==> src/rtl/instr_mem_loader_if.sv <==
// Byte-stream, instruction-memory write and status signals of the boot loader.
// The master side is the byte source / system controller; the slave side is the loader.
interface instr_mem_loader_if;
    logic        load_start_i;
    logic        byte_valid_i;
    logic [7:0]  byte_data_i;
    logic        byte_ready_o;
    logic        mem_we_o;
    logic [31:0] mem_addr_o;
    logic [31:0] mem_wdata_o;
    logic        cpu_rst_o;
    logic        busy_o;
    logic        done_o;
    logic        err_o;

    modport master (
        output load_start_i, byte_valid_i, byte_data_i,
        input  byte_ready_o, mem_we_o, mem_addr_o, mem_wdata_o,
        input  cpu_rst_o, busy_o, done_o, err_o
    );

    modport slave (
        input  load_start_i, byte_valid_i, byte_data_i,
        output byte_ready_o, mem_we_o, mem_addr_o, mem_wdata_o,
        output cpu_rst_o, busy_o, done_o, err_o
    );
endinterface

==> src/rtl/instr_mem_loader.sv <==
// Boot-time instruction memory loader: takes a length-prefixed little-endian
// byte stream, writes one 32-bit word per 4 bytes, checks a trailing XOR
// checksum and keeps the CPU in reset until a load has succeeded.
module instr_mem_loader #(
    parameter int          DEPTH_WORDS = 256,
    parameter logic [31:0] BASE_ADDR   = 32'h0000_0000
) (
    input logic          clk_i,
    input logic          rst_i,
    instr_mem_loader_if.slave bus
);
    typedef enum logic [2:0] {IDLE, LEN0, LEN1, DATA, CSUM, DONE, ERR} state_t;

    localparam logic [16:0] DEPTH_L = 17'(DEPTH_WORDS);

    state_t      state, state_n;
    logic [15:0] count;     // announced word count
    logic [15:0] widx;      // index of the next word to be written
    logic [1:0]  bpos;      // byte position inside the word being assembled
    logic [23:0] part;      // low three bytes of the word being assembled
    logic [7:0]  xsum;      // running XOR of all accepted bytes
    logic        ready_q, we_q, busy_q, done_q, err_q, cpu_rst_q;
    logic [31:0] addr_q, wdata_q;

    logic        take;
    logic [15:0] len;
    logic        last_word;

    assign take      = bus.byte_valid_i && ready_q;
    assign len       = {bus.byte_data_i, count[7:0]};
    // widx still holds the index of the word being completed at this point
    assign last_word = ({1'b0, widx} + 17'd1) == {1'b0, count};

    // Next-state decision from the current state and the byte handshake
    always_comb begin
        state_n = state;
        case (state)
            IDLE, DONE, ERR: if (bus.load_start_i) state_n = LEN0;
            LEN0: if (take) state_n = LEN1;
            LEN1: if (take) begin
                if ({1'b0, len} > DEPTH_L) state_n = ERR;
                else if (len == 16'd0)     state_n = CSUM;
                else                       state_n = DATA;
            end
            DATA: if (take && bpos == 2'd3 && last_word) state_n = CSUM;
            CSUM: if (take) state_n = (bus.byte_data_i == xsum) ? DONE : ERR;
            default: state_n = IDLE;
        endcase
    end

    // State register, state-derived outputs registered on entry, and word datapath
    always_ff @(posedge clk_i or posedge rst_i) begin
        if (rst_i) begin
            state     <= IDLE;
            count     <= '0;
            widx      <= '0;
            bpos      <= '0;
            part      <= '0;
            xsum      <= '0;
            ready_q   <= 1'b0;
            we_q      <= 1'b0;
            busy_q    <= 1'b0;
            done_q    <= 1'b0;
            err_q     <= 1'b0;
            cpu_rst_q <= 1'b1;
            addr_q    <= BASE_ADDR;
            wdata_q   <= '0;
        end else begin
            state     <= state_n;
            ready_q   <= state_n inside {LEN0, LEN1, DATA, CSUM};
            busy_q    <= state_n inside {LEN0, LEN1, DATA, CSUM};
            done_q    <= state_n == DONE;
            err_q     <= state_n == ERR;
            cpu_rst_q <= state_n != DONE;
            we_q      <= 1'b0;

            // the write cycle of the final word falls in CSUM, so the index
            // stops at the last written word
            if (we_q && state == DATA) widx <= widx + 16'd1;

            if (state_n == LEN0 && state != LEN0) begin
                xsum <= '0;
                widx <= '0;
                bpos <= '0;
            end

            if (take) begin
                case (state)
                    LEN0: begin
                        count[7:0] <= bus.byte_data_i;
                        xsum       <= xsum ^ bus.byte_data_i;
                    end
                    LEN1: begin
                        count[15:8] <= bus.byte_data_i;
                        xsum        <= xsum ^ bus.byte_data_i;
                    end
                    DATA: begin
                        xsum <= xsum ^ bus.byte_data_i;
                        bpos <= bpos + 2'd1;
                        if (bpos == 2'd3) begin
                            we_q    <= 1'b1;
                            addr_q  <= BASE_ADDR + {14'd0, widx, 2'b00};
                            wdata_q <= {bus.byte_data_i, part};
                        end else begin
                            part[{bpos, 3'b000} +: 8] <= bus.byte_data_i;
                        end
                    end
                    default: ;
                endcase
            end
        end
    end

    assign bus.byte_ready_o = ready_q;
    assign bus.mem_we_o     = we_q;
    assign bus.mem_addr_o   = addr_q;
    assign bus.mem_wdata_o  = wdata_q;
    assign bus.cpu_rst_o    = cpu_rst_q;
    assign bus.busy_o       = busy_q;
    assign bus.done_o       = done_q;
    assign bus.err_o        = err_q;
endmodule

==> src/flat_wrapper.sv <==
// flat-port wrapper written by rule: the top's interface ports become plain ports
module instr_mem_loader_flat 
#(
    parameter int          DEPTH_WORDS = 256,
    parameter logic [31:0] BASE_ADDR   = 32'h0000_0000
)
  (clk_i, rst_i, bus_load_start_i, bus_byte_valid_i, bus_byte_data_i, bus_byte_ready_o, bus_mem_we_o, bus_mem_addr_o, bus_mem_wdata_o, bus_cpu_rst_o, bus_busy_o, bus_done_o, bus_err_o);
  instr_mem_loader_if bus_i ();
  input logic clk_i;
  input logic rst_i;
  input wire logic [$bits(bus_i.load_start_i)-1:0] bus_load_start_i;
  input wire logic [$bits(bus_i.byte_valid_i)-1:0] bus_byte_valid_i;
  input wire logic [$bits(bus_i.byte_data_i)-1:0] bus_byte_data_i;
  output wire logic [$bits(bus_i.byte_ready_o)-1:0] bus_byte_ready_o;
  output wire logic [$bits(bus_i.mem_we_o)-1:0] bus_mem_we_o;
  output wire logic [$bits(bus_i.mem_addr_o)-1:0] bus_mem_addr_o;
  output wire logic [$bits(bus_i.mem_wdata_o)-1:0] bus_mem_wdata_o;
  output wire logic [$bits(bus_i.cpu_rst_o)-1:0] bus_cpu_rst_o;
  output wire logic [$bits(bus_i.busy_o)-1:0] bus_busy_o;
  output wire logic [$bits(bus_i.done_o)-1:0] bus_done_o;
  output wire logic [$bits(bus_i.err_o)-1:0] bus_err_o;
  assign bus_i.load_start_i = bus_load_start_i;
  assign bus_i.byte_valid_i = bus_byte_valid_i;
  assign bus_i.byte_data_i = bus_byte_data_i;
  assign bus_byte_ready_o = bus_i.byte_ready_o;
  assign bus_mem_we_o = bus_i.mem_we_o;
  assign bus_mem_addr_o = bus_i.mem_addr_o;
  assign bus_mem_wdata_o = bus_i.mem_wdata_o;
  assign bus_cpu_rst_o = bus_i.cpu_rst_o;
  assign bus_busy_o = bus_i.busy_o;
  assign bus_done_o = bus_i.done_o;
  assign bus_err_o = bus_i.err_o;
  instr_mem_loader #(.DEPTH_WORDS(DEPTH_WORDS), .BASE_ADDR(BASE_ADDR)) u_core (.clk_i(clk_i), .rst_i(rst_i), .bus(bus_i));
endmodule
==> config.mk <==
export PLATFORM = asap7
export DESIGN_NAME = instr_mem_loader_flat
export DESIGN_NICKNAME = d
export VERILOG_FILES = /design/src/rtl/instr_mem_loader_if.sv /design/src/rtl/instr_mem_loader.sv /design/src/flat_wrapper.sv
export SDC_FILE = /design/constraint.sdc
export NUM_CORES = 1
export LEC_CHECK = 0
export ABC_AREA = 0
export BUFFER_PORTS_ARGS = -buffer_cell BUFx2_ASAP7_75t_R
export CORE_UTILIZATION = 35
export CORNER = WC
export CTS_CLUSTER_DIAMETER = 30
export DETAILED_ROUTE_END_ITERATION = 8
export PLACE_DENSITY = 0.52
export SETUP_SLACK_MARGIN = 30.0
export SLEW_MARGIN = 10
export SYNTH_ARGS = -nofsm -noshare
export SYNTH_HDL_FRONTEND = slang
export SYNTH_SLANG_ARGS = --single-unit
export TNS_END_PERCENT = 5
==> constraint.sdc <==
# times in ps, capacitances in fF
create_clock -name clk_i -period 1350 [get_ports clk_i]
set_clock_uncertainty 20 [all_clocks]
set_input_delay 337.5 -clock clk_i [delete_from_list [all_inputs] [get_ports clk_i]]
set_output_delay 337.5 -clock clk_i [all_outputs]
set_load 1 [all_outputs]
-- Word-level counts from Yosys, hierarchy flattened
Index checks and enable logic that the tools add are counted.
- register bits after elaboration: 122
- bits in latches: 0
- RAM bits: 0
- memory bits (read-only): 0
- input port bits: 12
- output and inout bits: 70
- word-level logic and storage cells: 76
- memories kept: 0
- add/sub/neg operators: 4
- multipliers: 0
- div/mod/pow operators: 0
- $lt $le $gt $ge: 1
- equality and inequality tests: 17
- shifts and indexed selects: 2
- muxes and demuxes: 21
- bitwise gates (word level): 2
- reduce and logical (&&, ||, !) cells: 15
- operators by type and width (kind ; count):
    $mux W16 ; 2
    $bwmux W24 ; 1
    $mux W8 ; 3
    $shift A8 B7 Y24 const A ; 1
    $shiftx A8 B7 Y24 ; 1
    $mux W3 ; 7
    $eq A3 B3 Y1 const B ; 6
    $add A16 B1 Y17 const B ; 1
    $eq A17 B16 Y1 ; 1
    $add A16 B1 Y16 const B ; 1
    $gt A16 B9 Y1 const B ; 1
    $logic_not A16 Y1 ; 1
    $pmux W3 S5 ; 1
    $eq A3 B2 Y1 const B ; 4
    $eq A8 B8 Y1 ; 1
    $mux W2 ; 4
    $xor A8 B8 Y8 ; 1
    $neg A5 Y7 ; 1
    $eq A3 B1 Y1 const B ; 2
    $reduce_and A3 Y1 ; 2
    $reduce_or A3 Y1 ; 2
    $logic_and A1 B1 Y1 ; 5
    $reduce_and A2 Y1 ; 2
    $reduce_bool A4 Y1 ; 1
    8 further kinds ; 10

-- Depth between registers and ports, before layout
Gate-level depths: netlist (run 1).
- depth in word-level cells: 10
- mapped depth: 11

-- Least setup slack after synthesis (run 1)
OpenSTA, ideal clock, no wires.
- kind: input port to flip-flop
- start point: in bus_byte_data_i[0]
- end point: reg u_core.widx[10]
- arrival: 807.5 ps
- data required time: 1319.1 ps
- path slack: 511.5 ps
- cell stages on the path: 9
- path buffers: 2
- cell sequence: BUFx2 XNOR2x2 OR5x1 OR5x1 AO21x1 AO221x1 AO211x2 OA211x2 BUFx3
- longest elaborated chain between the ends: 8
- RTL lines (element ; RTL line ; RTL):
    start: declaration ; flat_wrapper.sv:13 ; input wire logic [$bits(bus_i.byte_data_i)-1:0] bus_byte_data_i;
    branches (longest 4 deep; another with $gt A16 B9 Y1) ; n/a ;
    $pmux W3 S5 (*) ; instr_mem_loader.sv:37 ; case (state)
    $eq A3 B1 Y1 (*) ; instr_mem_loader.sv:81 ; if (state_n == LEN0 && state != LEN0) begin
    $logic_and A1 B1 Y1 (*) ; instr_mem_loader.sv:81 ;
    $mux W16 or $reduce_bool A2 Y1 (tied branches) ; n/a ;
    end signal: assignment ; instr_mem_loader.sv:79 ; if (we_q && state == DATA) widx <= widx + 16'd1;
    end: declaration ; instr_mem_loader.sv:18 ; logic [15:0] widx;
Mark *: on every way between the ends.
A chain may end at the register's enable or synchronous reset.

-- Worst setup path after layout (run 1)
- start point: in bus_byte_data_i[1]
- end point: reg u_core.widx[10]
Same word-level chain as after synthesis.

==> results of run 1 <==
## per-layer routing
layer  track usage  wire length, microns  share of wire
M7               0                     0              0
M4          0.0234                   149          0.079
M6               0                     0              0
M5          0.0177                    46          0.024
M3           0.130                   888           0.47
M2           0.167                   798           0.42
## synth_stat cells, drive strengths merged, types with 12 or more instances
| cell | instances |
|---|---|
| DFFASRHQN | 122 |
| NAND2 | 98 |
| OA21 | 93 |
| INV | 70 |
| BUF | 63 |
| NOR2 | 22 |
| XNOR2 | 22 |
| AND3 | 20 |
| AND2 | 19 |
| OR2 | 19 |
| AO21 | 14 |
| OR3 | 14 |
| OR4 | 14 |
| OR5 | 12 |
## cell type report
| type | count | area (sq um) |
|---|---|---|
| Clock buffer | 20 | 3.95 |
| Clock inverter | 12 | 1.72 |
| Fill cell | 1405 | 156 |
| Inverter | 70 | 3.15 |
| Multi-Input combinational cell | 394 | 40.6 |
| Sequential cell | 122 | 46.2 |
| Tap cell | 120 | 3.50 |
| Tie cell | 138 | 6.04 |
| Timing Repair Buffer | 67 | 4.93 |
## flip-flops by register name (all words and copies together) (netlist names), 2 cells and up
register	cells
u_core.widx	16
u_core.bus.mem_addr_o	16
u_core.count	16
u_core.bpos	2
u_core.bus.mem_wdata_o	32
u_core.part	24
u_core.state	3
u_core.xsum	8
## logic make-up (layout without fill, tap and decap cells)
family / Yosys count / count (layout)
buffers and inverters: 133 / 169
DFF: 122 / 122
AOI/OAI and AO/OA: 134 / 134
and+or+nand+nor: 227 / 227
other: 2 / 138
xor gates and xnor gates: 33 / 33
## critical path, cell delays in order
cell,delay [ps]
BUFx2,49
XNOR2x2,68
OR5x1,78
OR5x1,76
AO21x1,44
AO221x1,50
AO211x2,84
OA211x2,89
## power by group through the flow
stage | Combinational (mW) | Sequential, mW | Clock (mW)
final | 0.114 | 0.125 | 0.0923
after global routing | 0.121 | 0.127 | 0.0973
after CTS | 0.115 | 0.125 | 0.0939
after detailed placement | 0.114 | 0.127 | 0
after global placement | 0.113 | 0.127 | 0
after floorplan | 0.102 | 0.122 | 0
## worst max-delay path by stage
| stage | start | endpoint | depth (start not counted) |
|---|---|---|---|
| after detailed placement | bus_byte_data_i[1] | u_core.widx[10]$_DFFE_PP0P_ | 8 |
| final | bus_byte_data_i[1] | u_core.widx[10]$_DFFE_PP0P_ | 8 |
| after global routing | u_core.widx[0]$_DFFE_PP0P_ | u_core.widx[10]$_DFFE_PP0P_ | 7 |
| after floorplan | rst_i | u_core.bus.cpu_rst_o$_DFF_PP1_ | 1 |
| after CTS | bus_byte_data_i[1] | u_core.widx[10]$_DFFE_PP0P_ | 8 |
| after global placement | bus_byte_data_i[1] | u_core.widx[10]$_DFFE_PP0P_ | 8 |
==> results.sh, run 1 <==
export IMPL_first_global_vias=5741
export IMPL_final_cell_mix="DFFASRHQNx1, TIEHIx1, NAND2x1"
export IMPL_synth_xor_area_frac=0.0557
export IMPL_ff2ff_setup_slack_ps=551
export IMPL_pre_cts_slack_ps=437
export IMPL_drt_iter0_drc=84
export IMPL_synth_top_area_frac=0.487
export IMPL_cellLeakagePower_nw=1120
export IMPL_endpoint_kind="register"
export IMPL_cp_start_kind="input port"
export IMPL_post_drt_wl_per_cell_microns=2.00
export IMPL_ioPinCount=82
export IMPL_cts_tree="done"
export IMPL_dp_cells=911
export IMPL_peakVddDrop_mv=1.25
export IMPL_r2r_start="u_core.widx[0]$_DFFE_PP0P_"
export IMPL_nets=822
export IMPL_path_max_fanout=26
export IMPL_coreArea_sq_um=266
export IMPL_gr_usage_all_layers=0.0685
export IMPL_whs_endpoint="u_core.bus.mem_wdata_o[9]$_DFFE_PP0P_"
export IMPL_hold_viol=0
export IMPL_cts_sinks=122
export IMPL_yosysUniqueCellTypes=31
export IMPL_grt_pass1_wl_microns=3010
export IMPL_worstRegToRegCells=7
export IMPL_synthTopCellsByArea="DFFASRHQNx1, OA21x2, NAND2x1"
export IMPL_tightestPinTransition_ps=239
export IMPL_yosys_warnings=1
export IMPL_comb_power_share=0.344
export IMPL_initial_core_util=0.357
export IMPL_internal_power_mw=0.220
export IMPL_reg2reg_to="u_core.widx[10]$_DFFE_PP0P_"
export IMPL_routabilityCongestion=0.541
export IMPL_clkLatencyLatePin_ps=124
export IMPL_port_buffers=65
export IMPL_min_from="u_core.part[9]$_DFFE_PP0P_"
export IMPL_grt_ovfl_total=0
export IMPL_synth_seq_area_share=0.487
export IMPL_postSynth_asyncResetShare=1.00
export IMPL_synthAdderAreaFrac=0
export IMPL_layout_cells_non_filler=943
export IMPL_clock_power_share=0.278
export IMPL_post_cts_resized=0
export IMPL_antenna_cells=0
export IMPL_drv_cap=0
export IMPL_crit_type="in -> reg"
export IMPL_setup_viol=0
export IMPL_dp_hpwl_microns=1280
export IMPL_synth_flop_cell="DFFASRHQNx1"
export IMPL_yosys_area_share_simple=0.220
export IMPL_areaGrowthSynthToFinish_pct=16.0
export IMPL_cts_buffers=17
export IMPL_yosysTopAreaCell="DFFASRHQNx1"
export IMPL_synth_avg_cell_area_sq_um=0.146
export IMPL_cts_max_level=4
export IMPL_die_y_microns=18.5
export IMPL_maxSlewHeadroom=0.255
export IMPL_p_per_area_mw_per_mm2=3010
export IMPL_post_route_period_util=0.595
export IMPL_postCtsSetupBuffers=0
export IMPL_setup_tns_ps=0
export IMPL_status="completed"
export IMPL_drive_gt1_frac=0.330
export IMPL_netSwitchingFraction=0.334
export IMPL_synth_comb_area_leader="simple AND/OR/NAND/NOR gates"
export IMPL_power_switching_mw=0.111
export IMPL_die_area_sq_um=341
export IMPL_via_per_inst=6.49
export IMPL_setup_slack_ps=546
export IMPL_min_path_cells=2
export IMPL_total_power_mw=0.332
export IMPL_min_path_type="reg -> reg"
export IMPL_cts_hold_buf=0
export IMPL_holdWs_ps=78.2
export IMPL_synth_seq_cells=122
export IMPL_path_clk_slew_ps=24
export IMPL_dr_pass1_iters=6
export IMPL_die_w_microns=18.5
export IMPL_finish_instance_area_sq_um=110
export IMPL_slew_viol_final=0
export IMPL_totalWireLength_microns=1880
export IMPL_clk_path_buf_depth=2
export IMPL_synthCells=651
export IMPL_row_count=60
export IMPL_grt_start_max_net_pins=67
export IMPL_clock_fmax_mhz=1240
export IMPL_fin_util=0.414
export IMPL_required_ps=1433
export IMPL_vias=6122
export IMPL_cp_data_arrival_time_ps=887
export IMPL_drc=0
export IMPL_syn_cell_area_sq_um=95.0
export IMPL_ant_nets=0
export IMPL_pwr_share_seq=0.378
export IMPL_clockRootBuffer="BUFx4"
export IMPL_dpl_cell_area_sq_um=104
export IMPL_grt_setup_unrepaired="false"
export IMPL_synth_compound_area_frac=0.152
export IMPL_post_route_min_period_ps=804
Power figures use the tool's default switching activity.
==> run 2, diff against run 1 <==
--- a/config.mk
+++ b/config.mk
@@ -11,7 +11,7 @@
 export CORNER = WC
 export CTS_CLUSTER_DIAMETER = 30
 export DETAILED_ROUTE_END_ITERATION = 8
-export PLACE_DENSITY = 0.52
+export PLACE_DENSITY = 0.54
 export SETUP_SLACK_MARGIN = 30.0
 export SLEW_MARGIN = 10
 export SYNTH_ARGS = -nofsm -noshare
==> constraint.sdc (replaced) <==
# times in ps, capacitances in fF
create_clock -name clk_i -period 700 [get_ports clk_i]
set_clock_uncertainty 20 [all_clocks]
set_input_delay 175 -clock clk_i [delete_from_list [all_inputs] [get_ports clk_i]]
set_output_delay 175 -clock clk_i [all_outputs]
set_load 1 [all_outputs]
==> run 2 against run 1 <==
First-iteration DRC count grew 42%; clock-buffer cell count is the same; final area grew 3.9%; sequential cell count is the same; core utilization grew 1.6 points; critical path type is now reg -> reg; largest cell class unchanged; largest power group unchanged.
==> results.sh, run 2 (synthesis gave the netlist of run 1 again) <==
export IMPL_fillCellCount=1355
export IMPL_final_cell_mix="DFFASRHQNx1, TIEHIx1, BUFx2"
export IMPL_grt_setup_unrepaired="false"
export IMPL_drt_iter0_drc=119
export IMPL_ant_nets=0
export IMPL_min_path_type="in -> reg"
export IMPL_port_buffers=65
export IMPL_top_layer_used="M5"
export IMPL_endpoint_kind="register"
export IMPL_cts_hold_buf=0
export IMPL_drc=0
export IMPL_grt_start_max_net_pins=66
export IMPL_m2_length_microns=841
export IMPL_setup_tns_ps=0
export IMPL_setup_slack_ps=43.0
export IMPL_peakVddDrop_mv=2.34
export IMPL_nets=871
export IMPL_setup_viol=0
export IMPL_clk_path_buf_depth=2
export IMPL_clock_fmax_mhz=1520
export IMPL_wl_m3_microns=918
export IMPL_via_per_inst=6.40
export IMPL_first_global_vias=5584
export IMPL_largest_register_ffs=32
export IMPL_coreArea_sq_um=266
export IMPL_grt_pass1_wl_microns=3030
export IMPL_hold_viol=0
export IMPL_totalWireLength_microns=1950
export IMPL_cellLeakagePower_nw=1200
export IMPL_status="completed"
export IMPL_crit_type="reg -> reg"
export IMPL_post_drt_wl_per_cell_microns=1.96
export IMPL_cts_tree="done"
export IMPL_drv_cap=0
export IMPL_path_max_fanout=5
export IMPL_ioPinCount=82
export IMPL_cts_max_level=4
export IMPL_areaGrowthSynthToFinish_pct=20.5
export IMPL_wl_m4_microns=129
export IMPL_row_count=60
export IMPL_dr_pass1_iters=4
export IMPL_post_route_min_period_ps=657
export IMPL_path_clk_slew_ps=24
export IMPL_gr_usage_all_layers=0.0705
export IMPL_dp_hpwl_microns=1380
export IMPL_grt_ovfl_total=0
export IMPL_die_w_microns=18.5
export IMPL_slew_viol_final=0
export IMPL_total_power_mw=0.649
export IMPL_die_area_sq_um=341
export IMPL_die_y_microns=18.5
export IMPL_initial_core_util=0.357
export IMPL_clockRootBuffer="BUFx4"
export IMPL_antenna_cells=0
export IMPL_cts_sinks=122
export IMPL_pre_cts_slack_ps=3.44
export IMPL_vias=6352
export IMPL_maxSlewHeadroom=0.249
export IMPL_clkLatencyLatePin_ps=124
export IMPL_post_route_period_util=0.939
export IMPL_routabilityCongestion=0.564
export IMPL_cp_start_kind="register"
export IMPL_p_per_area_mw_per_mm2=5670
export IMPL_dp_cells=953
export IMPL_layout_cells_non_filler=992
export IMPL_cts_buffers=17
export IMPL_cp_data_arrival_time_ps=727
export IMPL_drive_gt1_frac=0.372
export IMPL_required_ps=770
export IMPL_tightestPinTransition_ps=240
## run 2: cell types whose count changed in the layout (fill, tap and decap cells not counted), sizes merged
cell,previous run,this run
INV,80,78
BUF,87,136
CKINVDC,2,4
## run 2: area by class of cell
type | count | area, sq um | area share
Tap cell | 120 | 3.50 | 0.0306
Tie cell | 138 | 6.04 | 0.0527
Clock inverter | 12 | 2.07 | 0.0181
Multi-Input combinational cell | 394 | 40.6 | 0.355
Sequential cell | 122 | 46.2 | 0.404
Inverter | 70 | 3.16 | 0.0276
Timing Repair Buffer | 116 | 8.85 | 0.0773
Clock buffer | 20 | 3.95 | 0.0345
## run 2: layer usage
metal	vias up	global-route usage
M1	2378	-
M2	3610	0.176
M3	292	0.133
M4	72	0.0190
M5	0	0.0199
M6	0	0
M7	-	0
## run 2: worst max-delay path: stages (launching register included)
cell and delay (ps):
DFFASRHQNx1 114, OR4x1 73, OR3x2 67, OR5x1 78, AO221x1 51, OR5x1 84
BUFx3 43, OAI21x1 27, AND5x1 64
## run 2: where the power goes
| part | internal, mW | switching, mW | total [mW] |
|---|---|---|---|
| Combinational | 0.129 | 0.102 | 0.232 |
| Sequential | 0.202 | 0.0360 | 0.238 |
| Clock | 0.100 | 0.0781 | 0.179 |
| Total | 0.431 | 0.216 | 0.649 |
## run 2: through the flow
step                instance area [sq um]  hold slack [ps]   util
floorplan                             101             83.7      -
global placement                      108             85.4  0.405
detailed placement                    108             85.1  0.405
finish                                114             75.3  0.430
CTS                                   114             71.2  0.428
global route                          114             69.2  0.430
## run 2: path summary, 6_finish.rpt
check,endpoint,slack [ps],from,cells after the start
worst min-delay path,u_core.count[7]$_DFFE_PP0P_,75,bus_byte_data_i[7],2
max in group asynchronous,u_core.part[21]$_DFFE_PP0P_,416,rst_i,3
worst max-delay path,u_core.bus.done_o$_DFF_PP0_,43,u_core.widx[0]$_DFFE_PP0P_,8
worst max register to register,u_core.bus.done_o$_DFF_PP0_,43,u_core.widx[0]$_DFFE_PP0P_,8
worst min register to register,u_core.bus.mem_wdata_o[2]$_DFFE_PP0P_,78,u_core.part[2]$_DFFE_PP0P_,2
min in group asynchronous,u_core.part[11]$_DFFE_PP0P_,76,rst_i,2
## run 2: timing repair
action	CTS	global route
resized for setup	0	5
setup endpoints to repair	9	10
endpoints found under the hold margin	0	0
pin swaps	0	4
setup buffers	2	5
==> run 3, diff against run 2 <==
--- a/config.mk
+++ b/config.mk
@@ -12,6 +12,8 @@
 export CTS_CLUSTER_DIAMETER = 30
 export DETAILED_ROUTE_END_ITERATION = 8
 export PLACE_DENSITY = 0.54
+export RECOVER_POWER = 50
+export REMOVE_ABC_BUFFERS = 1
 export SETUP_SLACK_MARGIN = 30.0
 export SLEW_MARGIN = 10
 export SYNTH_ARGS = -nofsm -noshare
==> run 3 against run 2 <==
The flow now finishes with violations (max-capacitance violations, max-slew violations); first-iteration DRC count decreased by 2.5%; final area about the same; setup slack got worse by 5.8 ps; clock-buffer cell count unchanged; combinational power about the same; sequential share of layout area about the same; core utilization about the same; hold slack improved by 0.66 ps; clock power about the same; critical endpoint unchanged.
==> results.sh, run 3 (synthesis gave the netlist of run 1 again) <==
export IMPL_drc=0
export IMPL_dp_cells=953
export IMPL_post_route_period_util=0.947
export IMPL_clockRootBuffer="BUFx4"
export IMPL_initial_core_util=0.357
export IMPL_post_route_min_period_ps=663
export IMPL_nets=868
export IMPL_maxSlewHeadroom=-1.24
export IMPL_gr_usage_all_layers=0.0690
export IMPL_endpoint_kind="register"
export IMPL_dp_hpwl_microns=1340
export IMPL_totalWireLength_microns=1920
export IMPL_wl_m4_microns=112
export IMPL_die_area_sq_um=341
export IMPL_layout_cells_non_filler=989
export IMPL_setup_tns_ps=0
export IMPL_cp_start_kind="register"
export IMPL_hold_viol=0
export IMPL_slowest_stage="DFFASRHQNx1"
export IMPL_port_buffers=65
export IMPL_clk_path_buf_depth=2
export IMPL_slew_viol_final=54
export IMPL_grt_setup_unrepaired="true"
export IMPL_wl_m3_microns=879
export IMPL_setup_slack_ps=37.2
export IMPL_required_ps=770
export IMPL_fillCellCount=1422
export IMPL_final_cell_mix="DFFASRHQNx1, TIEHIx1, BUFx2"
export IMPL_p_per_area_mw_per_mm2=5640
export IMPL_drv_cap=1
export IMPL_cp_data_arrival_time_ps=733
export IMPL_path_clk_slew_ps=24
export IMPL_path_max_fanout=7
export IMPL_clock_fmax_mhz=1510
export IMPL_antenna_cells=0
export IMPL_path_cells="BUFx3 -> OR3x1 -> XNOR2x2 -> OR4x1 -> OR5x1 -> OR5x1 -> BUFx3 -> OAI21x1 -> AND5x1"
export IMPL_pre_cts_slack_ps=9.43
export IMPL_grt_pass1_wl_microns=2990
export IMPL_coreArea_sq_um=266
export IMPL_clkLatencyLatePin_ps=125
export IMPL_slowest_delay_ps=123
export IMPL_cts_buffers=17
export IMPL_ff_latch_area_sq_um=46.2
export IMPL_tightestPinTransition_ps=716
export IMPL_areaGrowthSynthToFinish_pct=20.4
export IMPL_min_path_type="in -> reg"
export IMPL_status="complete, but fails checks"
export IMPL_crit_type="reg -> reg"
export IMPL_ioPinCount=82
export IMPL_post_drt_wl_per_cell_microns=1.94
export IMPL_cts_hold_buf=0
export IMPL_die_y_microns=18.5
export IMPL_row_count=60
export IMPL_routabilityCongestion=0.549
export IMPL_first_global_vias=5691
export IMPL_setup_viol=0
export IMPL_total_power_mw=0.645
export IMPL_drt_iter0_drc=116
export IMPL_violations="max-capacitance violations, max-slew violations"
export IMPL_multi_input_area_sq_um=40.6
export IMPL_largest_register_ffs=32
export IMPL_die_w_microns=18.5
export IMPL_m2_length_microns=873
export IMPL_cts_sinks=122
export IMPL_cellLeakagePower_nw=1210
export IMPL_grt_start_max_net_pins=54
export IMPL_drive_gt1_frac=0.368
export IMPL_cts_tree="done"
export IMPL_ant_nets=0
export IMPL_cts_max_level=4
export IMPL_vias=6324
export IMPL_dr_pass1_iters=3
export IMPL_peakVddDrop_mv=2.42
export IMPL_grt_ovfl_total=0
export IMPL_via_per_inst=6.39
-- run 3: worst paths after layout --
kind	start	end	slack [ps]	cells after the start
max in group asynchronous	rst_i	u_core.bus.done_o$_DFF_PP0_	95	3
max	u_core.widx[0]$_DFFE_PP0P_	u_core.bus.done_o$_DFF_PP0_	37	9
min in group asynchronous	rst_i	u_core.bus.mem_addr_o[2]$_DFFE_PP0P_	230	2
max reg2reg	u_core.widx[0]$_DFFE_PP0P_	u_core.bus.done_o$_DFF_PP0_	37	9
min reg2reg	u_core.part[6]$_DFFE_PP0P_	u_core.bus.mem_wdata_o[6]$_DFFE_PP0P_	77	2
min	bus_byte_data_i[7]	u_core.part[7]$_DFFE_PP0P_	76	2
-- run 3: final cells by class --
class,count,share of cell area
timing repair buffer,113,0.0776
sequential,122,0.404
inverter,70,0.0272
tap,120,0.0306
clock inverter,12,0.0185
tie,138,0.0528
clock buffer,20,0.0337
multi-input combinational,394,0.355
-- run 3: routing by layer --
layer | share of wire | global-route usage | vias up
M6 | 0 | 0 | 0
M5 | 0.027 | 0.0185 | 0
M2 | 0.46 | 0.173 | 3682
M1 | - | - | 2372
M7 | 0 | 0 | -
M4 | 0.058 | 0.0220 | 59
M3 | 0.46 | 0.127 | 211
-- run 3: repair_timing --
action,CTS,global route
pin swaps,0,2
resized for setup,1,6
setup endpoints to repair,5,11
setup buffers,2,2
-- run 3: through the flow --
| step | utilization | instance area (sq um) | hold slack [ps] |
|---|---|---|---|
| after detailed placement | 0.406 | 108 | 85.0 |
| after global placement | 0.406 | 108 | 85.3 |
| after floorplan | - | 95.9 | 83.7 |
| after CTS | 0.429 | 114 | 75.1 |
| final | 0.430 | 114 | 76.0 |
| after global routing | 0.430 | 114 | 68.7 |
-- run 3: critical path, delay by kind of cell, from the launching register on --
family | cells | cell delay [ps]
DFF | 1 | 123
and+or+nand+nor | 5 | 321
xor gates and xnor gates | 1 | 44
buffers and inverters | 2 | 95
AOI/OAI and AO/OA | 1 | 25
-- run 3: power by group --
group          switching (mW)  total (mW)  internal (mW)
clock network          0.0774       0.176         0.0983
registers              0.0371       0.239          0.202
logic                   0.100       0.230          0.129
total                   0.215       0.645          0.430
